`src/rtl/comp_seq.sv`:
```
// Iterative two-bit-per-cycle magnitude comparator with a start/done handshake.
// Operands are walked MSB-first and the walk stops at the first differing digit pair.
module comp_seq #(
    parameter int WIDTH  = 32,
    parameter bit SIGNED = 1'b1
) (
    input  logic                                                   clock,
    input  logic                                                   reset_n,
    input  logic                                                   start,
    input  logic [WIDTH-1:0]                                       a,
    input  logic [WIDTH-1:0]                                       b,
    output logic                                                   busy,
    output logic                                                   done,
    output logic                                                   eq,
    output logic                                                   gt,
    output logic                                                   lt,
    output logic [(($clog2(WIDTH/2+1) > 5) ? $clog2(WIDTH/2+1) : 5)-1:0] steps
);

    localparam int DIGITS  = WIDTH / 2;
    localparam int IDX_W   = (DIGITS > 1) ? $clog2(DIGITS) : 1;
    localparam int STEPS_W = ($clog2(DIGITS + 1) > 5) ? $clog2(DIGITS + 1) : 5;

    typedef enum logic [1:0] {
        IDLE = 2'd0,
        CMP  = 2'd1,
        DONE = 2'd2
    } state_t;

    state_t             state_q, state_d;
    logic [WIDTH-1:0]   a_q, a_d;
    logic [WIDTH-1:0]   b_q, b_d;
    logic [IDX_W-1:0]   idx_q, idx_d;
    logic [STEPS_W-1:0] steps_q, steps_d;
    logic               eq_q, eq_d;
    logic               gt_q, gt_d;
    logic               lt_q, lt_d;
    logic               eq_run_q, eq_run_d;
    logic               gt_run_q, gt_run_d;

    logic [1:0] dig_a;
    logic [1:0] dig_b;
    logic       first_digit;
    logic       sign_split;
    logic       dig_gt;
    logic       dig_eq;
    logic       eq_nx;
    logic       gt_nx;

    // Operands shift left each step, so the digit under test always sits at the top.
    assign dig_a       = a_q[WIDTH-1 -: 2];
    assign dig_b       = b_q[WIDTH-1 -: 2];
    assign first_digit = (idx_q == IDX_W'(DIGITS - 1));
    assign sign_split  = SIGNED && first_digit && (a_q[WIDTH-1] != b_q[WIDTH-1]);
    assign dig_gt      = sign_split ? ~a_q[WIDTH-1] : (dig_a > dig_b);
    assign dig_eq      = ~sign_split && (dig_a == dig_b);
    assign eq_nx       = eq_run_q & dig_eq;
    assign gt_nx       = gt_run_q | (eq_run_q & dig_gt);

    always_ff @(posedge clock or negedge reset_n) begin
        if (!reset_n) begin
            state_q  <= IDLE;
            a_q      <= '0;
            b_q      <= '0;
            idx_q    <= '0;
            steps_q  <= '0;
            eq_q     <= 1'b0;
            gt_q     <= 1'b0;
            lt_q     <= 1'b0;
            eq_run_q <= 1'b0;
            gt_run_q <= 1'b0;
        end else begin
            state_q  <= state_d;
            a_q      <= a_d;
            b_q      <= b_d;
            idx_q    <= idx_d;
            steps_q  <= steps_d;
            eq_q     <= eq_d;
            gt_q     <= gt_d;
            lt_q     <= lt_d;
            eq_run_q <= eq_run_d;
            gt_run_q <= gt_run_d;
        end
    end

    always_comb begin
        state_d  = state_q;
        a_d      = a_q;
        b_d      = b_q;
        idx_d    = idx_q;
        steps_d  = steps_q;
        eq_d     = eq_q;
        gt_d     = gt_q;
        lt_d     = lt_q;
        eq_run_d = eq_run_q;
        gt_run_d = gt_run_q;

        case (state_q)
            IDLE, DONE: begin
                if (start) begin
                    a_d      = a;
                    b_d      = b;
                    idx_d    = IDX_W'(DIGITS - 1);
                    steps_d  = '0;
                    eq_d     = 1'b0;
                    gt_d     = 1'b0;
                    lt_d     = 1'b0;
                    eq_run_d = 1'b1;
                    gt_run_d = 1'b0;
                    state_d  = CMP;
                end else begin
                    state_d  = IDLE;
                end
            end
            CMP: begin
                steps_d  = steps_q + STEPS_W'(1);
                a_d      = a_q << 2;
                b_d      = b_q << 2;
                eq_run_d = eq_nx;
                gt_run_d = gt_nx;
                if (!eq_nx || idx_q == '0) begin
                    eq_d    = eq_nx;
                    gt_d    = gt_nx;
                    lt_d    = ~eq_nx & ~gt_nx;
                    state_d = DONE;
                end else begin
                    idx_d   = idx_q - IDX_W'(1);
                end
            end
            default: state_d = IDLE;
        endcase
    end

    assign busy  = (state_q == CMP);
    assign done  = (state_q == DONE);
    assign eq    = eq_q;
    assign gt    = gt_q;
    assign lt    = lt_q;
    assign steps = steps_q;

endmodule

```
`config.mk`:
```
export PLATFORM = ihp-sg13g2
export DESIGN_NAME = comp_seq
export DESIGN_NICKNAME = d
export VERILOG_FILES = /design/src/rtl/comp_seq.sv
export SDC_FILE = /design/constraint.sdc
export NUM_CORES = 1
export LEC_CHECK = 0
export CELL_PAD_IN_SITES_DETAIL_PLACEMENT = 0
export CELL_PAD_IN_SITES_GLOBAL_PLACEMENT = 2
export CORE_ASPECT_RATIO = 1.75
export CORE_MARGIN = 20
export CORE_UTILIZATION = 43
export DETAILED_ROUTE_END_ITERATION = 7
export DONT_BUFFER_PORTS = 1
export PLACE_DENSITY = 0.93
export SLEW_MARGIN = 40
export SYNTH_ARGS = -nofsm -noshare
export SYNTH_HDL_FRONTEND = slang
export SYNTH_SLANG_ARGS = --single-unit
```
`constraint.sdc`:
```
create_clock -name clock -period 1.8 [get_ports clock]
set_input_delay 0.27 -clock clock [delete_from_list [all_inputs] [get_ports clock]]
set_output_delay 0.27 -clock clock [all_outputs]
set_load 0.01 [all_outputs]
```
==> metrics, run 1 <==
Final Max Slew Viols 0; Setup violations, final 0; WL Metal2 6.98 mm; post-layout util 50.2%; Crit path top cell by count buf_1; setup_tns 0 ps; Iter 0 DRT Violations 106; leak pwr 503 nW; slowest CP cell dfrbpq_1; vias in the first global route 2843; CTS tree built; # diodes 0; failing checks fanout limit; Clock Pin Slew Worst Setup and Hold Paths 30 ps; mux cell area share after synthesis 0.574%; Worst setup EP type flop; Setup crit start kind flop; fillers 864; Final WS setup 536 ps; Clk Latency, worst-skew pair 300 ps; RSZ-0062 raised after global routing false; yosys warns 1; global route overflow 0; DP Area 6700 µm²; main combinational cell family by area after synthesis simple AND/OR/NAND/NOR gates; postcts setup bufs 0; PD cells 915 nW/µm²; remaining antenna violation count after routing 0; layout cell share with drive strength beyond 1 5.20%; via count 2688; status complete, but fails checks; Via density 6.08; Syn Area/Cell 16.0 µm²; crit path DAT 1420 ps; critical path type flop to flop; nets 511; TritonCTS Sinks 80; initial antenna violation count 0; largest net degree at the start of global routing 81; simple-gate area share of the yosys netlist 31.7%; final std cells w/o fill 442; IO Pins 77; # rows 42; WL/cell 27.5 µm; Hold WC Path Type input port to asynchronous set/reset pin; Cell Area, Synth 6630 µm²; Compound-Gate Fraction of Synth Area 4.24%; Core Box Area 14900 µm²; H-tree depth 4; Yosys reg bits 80; Metal4 routed WL 81 µm; worst-case vdd ir drop 5.73 mV; max-fanout violation count 1; wire length of the first global-routing pass 18.9 mm; Final Instance Area 7450 µm²; synth unique cells 26; Hold-fix buffers, CTS 0; worst hold slack 81.1 ps; Initial Util 44.6%; clock tree root driver cell buf_8; XOR/XNOR Fraction of Synth Area 0.875%; DR pass1 iterations 4; Power Total 6.82 mW; Worst EP required 1960 ps; GP Congestion 0.537; worst-path cell chain nand2b_1, nand2_1, buf_1, buf_4, buf_1, nor2_1, nor3_1; area grow syn2layout 12.4%; Net Count, Synth 481; Die Ht 204 µm; drt drc 0; post-place setup slack 457 ps; PortBufs 0; cells after synthesis 414; Relative slew margins 85.0%; Die X 134 µm; worst-margin pin slew 376 ps; MaxCap Viol Count 0; largest fanout on the critical path 8; Clock Skew 7.75 ps; Period Utilization, post-route 70.2%; slowest stage delay, CP 190 ps; Resize count post-CTS 0; minimum clock period after layout 1260 ps; worst r2r src state_q[0]; Die Area 27400 µm²; Metal3 WL post-DR 5.10 mm; final hold vios 0; dpl cells 425; Setup crit start state_q[0]; DP HPWL 9.32 mm; max frequency 791 MHz; # Taps 0; WL final 12.2 mm; CTS Buf Count 17; sequential fraction of the synthesis area 59.1%; gr usage total 6.47%; CTS Buffer Depth 2
power by group:
| group | total (mW) | switching (mW) | internal [mW] |
|---|---|---|---|
| Sequential | 3.77 | 0.313 | 3.46 |
| Combinational | 1.17 | 0.702 | 0.471 |
| Clock | 1.87 | 0.545 | 1.33 |
layer usage:
metal | track usage [%] | part of all wire (%)
Metal2 | 17.3 | 57
Metal3 | 9.48 | 42
Metal4 | 0 | 0.67
Metal5 | 0 | 0
synth_stat cells (all sizes together):
| cell type | count | area [µm²] |
|---|---|---|
| mux2 | 2 | 38.1 |
| nor4 | 1 | 10.9 |
| nand3 | 2 | 18.1 |
| nor2 | 182 | 1320 |
| nor2b | 2 | 18.1 |
| or4 | 1 | 16.3 |
| a21o | 3 | 38.1 |
| nand4 | 3 | 32.7 |
| nor3 | 62 | 562 |
| a21oi | 4 | 36.3 |
| dfrbpq | 80 | 3920 |
| and2 | 1 | 9.07 |
| a22oi | 6 | 65.1 |
| nand2 | 9 | 65.3 |
| xnor2 | 4 | 58.1 |
| a221oi | 1 | 14.5 |
| buf | 21 | 171 |
| or2 | 1 | 9.07 |
| o21ai | 14 | 127 |
| inv | 11 | 61.7 |
| nand2b | 4 | 41.7 |
flip-flops by register name (all words and copies together), names as in the netlist, 2 cells and up:
| name | cells |
|---|---|
| a_q | 32 |
| b_q | 32 |
| steps | 5 |
| idx_q | 4 |
| state_q | 2 |
worst paths after layout:
| check | cells past startpoint | end | slack [ps] |
|---|---|---|---|
| setup / recovery | 7 | a_q[14] | 540 |
| hold / removal | 0 | steps[4] | 80 |
| setup reg to reg | 7 | a_q[14] | 540 |
| hold reg to reg | 2 | b_q[1] | 300 |
| max in group asynchronous | 0 | b_q[20] | 1660 |
| min in group clock | 2 | a_q[7] | 100 |
area by class of cell:
class | instances | area, µm² | share of cell area [%]
Sequential cell | 80 | 3920 | 52.6
Clock buffer | 17 | 749 | 10.1
Inverter | 11 | 61.7 | 0.828
Timing Repair Buffer | 32 | 241 | 3.24
Multi-Input combinational cell | 302 | 2480 | 33.3
worst max-delay path, delay by kind of cell, from the launching register on:
kind,cells,cell delay (ps)
simple gates,4,440
flops,1,190
buf+inv,3,500
cell usage in the layout (no fill, tap or decap), types with 4 or more instances in the layout:
cell,instances
a21oi_1,4
buf_1,30
inv_1,10
xnor2_1,4
dfrbpq_1,80
nand2_1,9
a22oi_1,6
buf_16,16
o21ai_1,14
nor3_1,62
nor2_1,182
cell families (layout without fill, tap and decap cells):
family                    Yosys count  in the layout
and+or+nand+nor                   268            268
muxes                               2              2
buffers and inverters              32             60
DFF                                80             80
AOI/OAI and AO/OA                  28             28
xor gates and xnor gates            4              4
Power figures use the tool's default switching activity.
==> inputs of run 2 (changes only) <==
- CORE_UTILIZATION: 43 -> 40
- PLACE_DENSITY: 0.93 -> 0.87
- clock period: 1.8 -> 1.3 ns (I/O delays scaled with it)
==> metrics, run 2 (same netlist as run 1, synthesis figures left out) <==
IO Pins 77 (unchanged); Setup violations, final 0 (unchanged); largest net degree at the start of global routing 81 (unchanged); worst-margin pin slew 294 ps (was 376 ps); switch share 23.1% (was 22.9%); Final Instance Area 7540 µm² (was 7450 µm²); Clock Pin Slew Worst Setup and Hold Paths 30 ps (about the same); remaining antenna violation count after routing 0 (unchanged); Period Utilization, post-route 89.1% (was 70.2%); worst reg2reg path depth 6 (was 7); via count 2784 (was 2688); H-tree depth 4 (unchanged); Relative slew margins 88.3% (was 85.0%); minimum clock period after layout 1160 ps (was 1260 ps); Core Box Area 16100 µm² (was 14900 µm²); DP Area 6770 µm² (was 6700 µm²); Iter 0 DRT Violations 58 (was 106); worst-case vdd ir drop 8.30 mV (was 5.73 mV); Worst EP required 1470 ps (was 1960 ps); crit-path leading delay family simple AND/OR/NAND/NOR gates (was buffers and inverters); Clock Skew 6.47 ps (was 7.75 ps); CTS tree built (unchanged); r2r setup slk 140 ps (was 540 ps); GP Congestion 0.535 (was 0.537); Worst setup EP type flop (unchanged); critical path type flop to flop (unchanged); CTS Buf Count 17 (unchanged); Metal4 routed WL 269 µm (was 81 µm); vias in the first global route 2963 (was 2843); CTS Buffer Depth 2 (unchanged); gr usage total 6.36% (was 6.47%); Die Ht 210 µm (was 204 µm); Metal3 WL post-DR 5.40 mm (was 5.10 mm); status complete, but fails checks (unchanged); PortBufs 0 (unchanged); worst r2r src idx_q[0] (was state_q[0]); Crit path buffers/inverters 1 (was 3); WL final 12.5 mm (was 12.2 mm); # diodes 0 (unchanged); wire length of the first global-routing pass 20.1 mm (was 18.9 mm); slowest stage delay, CP 240 ps (was 190 ps); failing checks fanout limit (unchanged); setup_tns 0 ps (unchanged); TritonCTS Sinks 80 (unchanged); global route overflow 0 (unchanged); max-fanout violation count 1 (unchanged); Via density 6.19 (was 6.08); Die Area 28900 µm² (was 27400 µm²); PD cells 1260 nW/µm² (was 915 nW/µm²); Resize count post-CTS 0 (unchanged); initial antenna violation count 0 (unchanged); clock tree root driver cell buf_8 (unchanged); area grow syn2layout 13.6% (was 12.4%); Clk Latency, worst-skew pair 290 ps (was 300 ps); final hold vios 0 (unchanged); Power Total 9.52 mW (was 6.82 mW); WL Metal2 6.86 mm (was 6.98 mm); drt drc 0 (unchanged); Final Max Slew Viols 0 (unchanged); # rows 44 (was 42); DR pass1 iterations 4 (unchanged); leak pwr 576 nW (was 503 nW); WL/cell 27.9 µm (was 27.5 µm); commonest cells after routing, fill and taps aside 182 x nor2_1, 80 x dfrbpq_1, 62 x nor3_1, 32 x buf_1, 16 x buf_16 (was 182 x nor2_1, 80 x dfrbpq_1, 62 x nor3_1, 30 x buf_1, 16 x buf_16); clock share of power 27.5% (about the same); crit path DAT 1320 ps (was 1420 ps); fillers 983 (was 864); nets 519 (was 511); NetSw 2.20 mW (was 1.56 mW); MaxCap Viol Count 0 (unchanged); Setup crit start kind flop (unchanged); RSZ-0062 raised after global routing false (unchanged); Flop pwr share 54.9% (was 55.3%); DP HPWL 9.54 mm (was 9.32 mm); max frequency 863 MHz (was 791 MHz); largest fanout on the critical path 8 (unchanged); worst-path cell chain or4_2, nand4_1, nor2_1, buf_1, o21ai_1, o21ai_1 (was nand2b_1, nand2_1, buf_1, buf_4, buf_1, nor2_1, nor3_1); Initial Util 41.1% (was 44.6%); combinational share of power 17.7% (was 17.2%); Hold WC Path Type input port to asynchronous set/reset pin (unchanged); worst hold slack 5.76 ps (was 81.1 ps); commonest non-fill, non-tap cell in the layout nor2_1 (unchanged); Die X 137 µm (was 134 µm); layout cell share with drive strength beyond 1 6.22% (was 5.20%); Crit path top cell by count o21ai_1 (was buf_1); FF-to-FF End lt (was a_q[14]); slowest CP cell dfrbpq_1 (unchanged); # Taps 0 (unchanged); internal power 7.32 mW (was 5.26 mW)
## run 2: cell count changes in the layout (fill, tap and decap cells not counted)
| cell | change |
|---|---|
| buf_2 | +5 |
| buf_1 | +2 |
| buf_4 | -1 |
| buf_8 | +1 |
| dlygate4sd3_1 | +1 |
## run 2: worst max path at each step
stage	from	endpoint	slack [ps]	cells past startpoint
after global placement	idx_q[0]	eq	200	6
after floorplan	idx_q[0]	idx_q[3]	290	5
after detailed placement	idx_q[0]	lt	160	6
after global routing	idx_q[0]	gt	40	5
after CTS	idx_q[0]	gt	170	6
final	idx_q[0]	lt	140	6
## run 2: power groups by stage
stage	Clock [mW]	Combinational, mW	Sequential, mW
after global placement	0	1.67	5.23
after floorplan	0	1.23	5.12
after global routing	2.75	1.96	5.33
after CTS	2.65	1.71	5.23
final	2.62	1.68	5.22
after detailed placement	0	1.70	5.26
## run 2: cell type report
type	instances	area (µm²)	area share [%]
Clock buffer	17	749	9.94
Inverter	11	61.7	0.818
Multi-Input combinational cell	302	2480	32.9
Sequential cell	80	3920	52.0
Timing Repair Buffer	40	327	4.33
## run 2: metrics by stage
stage	setup slack, ps	util, %	std cells
final	141	46.7	450
after global routing	37.5	46.7	450
after CTS	170	46.6	449
after detailed placement	165	42.0	432
after global placement	200	42.0	432
after floorplan	286	-	414
## run 2: what timing repair did
| action | CTS | global route |
|---|---|---|
| setup endpoints to repair | 0 | 0 |
| hold buffers | 0 | 1 |
| hold endpoints to repair | 0 | 2 |
| setup buffers | 0 | 0 |
## run 2: per-layer routing
metal	global-route usage (%)	part of all wire (%)	vias to the layer above
Metal3	9.38	43	37
Metal5	0	0	-
Metal2	16.7	55	1259
Metal1	-	-	1488
Metal4	0.307	2.1	0
==> inputs of run 3 (changes only) <==
--- a/config.mk
+++ b/config.mk
@@ -10,8 +10,8 @@
 export CORE_ASPECT_RATIO = 1.75
 export CORE_MARGIN = 20
-export CORE_UTILIZATION = 40
+export CORE_UTILIZATION = 36
 export DETAILED_ROUTE_END_ITERATION = 7
 export DONT_BUFFER_PORTS = 1
-export PLACE_DENSITY = 0.87
+export PLACE_DENSITY = 0.83
 export SLEW_MARGIN = 40
 export SYNTH_ARGS = -nofsm -noshare
==> constraint.sdc (replaced) <==
create_clock -name clock -period 1 [get_ports clock]
set_input_delay 0.2 -clock clock [delete_from_list [all_inputs] [get_ports clock]]
set_output_delay 0.2 -clock clock [all_outputs]
set_load 0.01 [all_outputs]
==> metrics, run 3 (same netlist as run 1, synthesis figures left out) <==
max-fanout violation count 1 (unchanged); gr usage total 6.02% (was 6.36%); PortBufs 0 (unchanged); layout cell share with drive strength beyond 1 11.5% (was 6.22%); Final WS setup -45.4 ps (was 141 ps); # rows 46 (was 44); Clock Skew 11.4 ps (was 6.47 ps); TritonCTS Sinks 80 (unchanged); final hold vios 0 (unchanged); GP Congestion 0.533 (was 0.535); DR pass1 iterations 4 (unchanged); drt drc 0 (unchanged); Die Ht 220 µm (was 210 µm); vias in the first global route 2952 (was 2963); worst hold slack 6.66 ps (was 5.76 ps); Worst setup EP type flop (unchanged); Hold-fix buffers, CTS 0 (unchanged); CTS Buffer Depth 2 (unchanged); Via density 6.00 (was 6.19); DP HPWL 10.0 mm (was 9.54 mm); max frequency 957 MHz (was 863 MHz); remaining antenna violation count after routing 0 (unchanged); Flop pwr share 52.0% (was 54.9%); status complete, but fails checks (unchanged); initial antenna violation count 0 (unchanged); Clock Pin Slew Worst Setup and Hold Paths 30 ps (about the same); wire length of the first global-routing pass 20.2 mm (was 20.1 mm); Die Area 31300 µm² (was 28900 µm²); Die X 143 µm (was 137 µm); Setup violations, final 7 (was 0); MaxCap Viol Count 0 (unchanged); via count 2864 (was 2784); Core Box Area 17800 µm² (was 16100 µm²); Initial Util 37.3% (was 41.1%); Relative slew margins 92.1% (was 88.3%); Setup crit start idx_q[0] (unchanged); largest fanout on the critical path 4 (was 8); WL final 13.1 mm (was 12.5 mm); worst-case vdd ir drop 10.3 mV (was 8.30 mV); NetSw 2.99 mW (was 2.20 mW); worst r2r src idx_q[0] (unchanged); H-tree depth 4 (unchanged); critical path type flop to flop (unchanged); largest net degree at the start of global routing 81 (unchanged); crit path DAT 1220 ps (was 1320 ps); # Taps 0 (unchanged); WL/cell 27.5 µm (was 27.9 µm); failing checks fanout limit, setup timing (was fanout limit); leak pwr 659 nW (was 576 nW); CTS Buf Count 17 (unchanged); IO Pins 77 (unchanged); clock share of power 26.4% (was 27.5%); Period Utilization, post-route 105% (was 89.1%); # diodes 0 (unchanged); minimum clock period after layout 1050 ps (was 1160 ps); nets 546 (was 519); Setup crit start kind flop (unchanged); Worst EP required 1170 ps (was 1470 ps); switch share 23.2% (was 23.1%); clock tree root driver cell buf_8 (unchanged); area grow syn2layout 19.4% (was 13.6%); PD cells 1630 nW/µm² (was 1260 nW/µm²); worst-margin pin slew 199 ps (was 294 ps); RSZ-0062 raised after global routing true (was false); commonest cells after routing, fill and taps aside 181 x nor2_1, 76 x dfrbpq_1, 62 x nor3_1, 40 x buf_1, 16 x buf_16 (was 182 x nor2_1, 80 x dfrbpq_1, 62 x nor3_1, 32 x buf_1, 16 x buf_16); combinational share of power 21.6% (was 17.7%); Final Max Slew Viols 0 (unchanged); commonest non-fill, non-tap cell in the layout nor2_1 (unchanged); Iter 0 DRT Violations 147 (was 58); internal power 9.90 mW (was 7.32 mW); global route overflow 0 (unchanged); Hold WC Path Type input port to asynchronous set/reset pin (unchanged); Clk Latency, worst-skew pair 300 ps (was 290 ps); post-place setup slack -107 ps (was 165 ps); CTS tree built (unchanged)
[run 3: changes by cell type in the layout (fill, tap and decap cells not counted), sizes merged]
cell | previous run | this run
buf | 56 | 84
dlygate4sd3 | 1 | 0
[run 3: repair_timing]
item                       in CTS  in global routing
gates resized for setup         7                 15
hold endpoints to repair        0                  0
pin swaps                       4                 10
setup buffers                   2                  3
setup endpoints to repair      13                 45
[run 3: metal layers]
| layer | global-route usage [%] | share of wire (%) | wire, µm |
|---|---|---|---|
| Metal4 | 0.0733 | 1.6 | 212 |
| Metal2 | 15.9 | 56 | 7310 |
| Metal3 | 8.89 | 43 | 5580 |
| Metal5 | 0 | 0 | 0 |
[run 3: final timing paths]
check	endpoint	slack, ps	cells after the start
max	gt_run_q	-50	5
min	eq	7	0
max reg2reg	gt_run_q	-50	5
min reg2reg	b_q[1]	300	2
max in group asynchronous	a_q[0]	920	0
min in group clock	b_q[20]	20	2
[run 3: critical path: stages, from the launching register on]
cell,delay (ps)
dfrbpq_1,210
nand4_1,140
mux2_2,170
a221oi_1,170
a21oi_1,130
o21ai_1,100
[run 3: power by group through the flow]
stage	Clock (mW)	Sequential [mW]	Combinational (mW)
2_1_floorplan	0	6.65	1.61
3_3_place_gp	0	6.71	2.60
3_5_place_dp	0	6.73	2.67
4_1_cts	3.46	6.71	2.74
5_1_grt	3.58	6.81	3.15
6_report	3.40	6.70	2.79
[run 3: area by class of cell]
cell class                      instances  area (µm²)
Clock buffer                           17         749
Fill cell                            1101        9860
Inverter                               11        61.7
Multi-Input combinational cell        302        2500
Sequential cell                        80        3930
Timing Repair Buffer                   67         688
[run 3: through the flow]
| step | instance area (µm²) | power [mW] | TNS, ps | std cells | util [%] |
|---|---|---|---|---|---|
| global placement | 7060 | 9.31 | -76.9 | 456 | 39.7 |
| floorplan | 6640 | 8.26 | -9.87 | 414 | - |
| global route | 7920 | 13.5 | -942 | 477 | 44.6 |
| detailed placement | 7060 | 9.40 | -480 | 456 | 39.7 |
| CTS | 7860 | 12.9 | -360 | 474 | 44.2 |
| finish | 7920 | 12.9 | -183 | 477 | 44.6 |
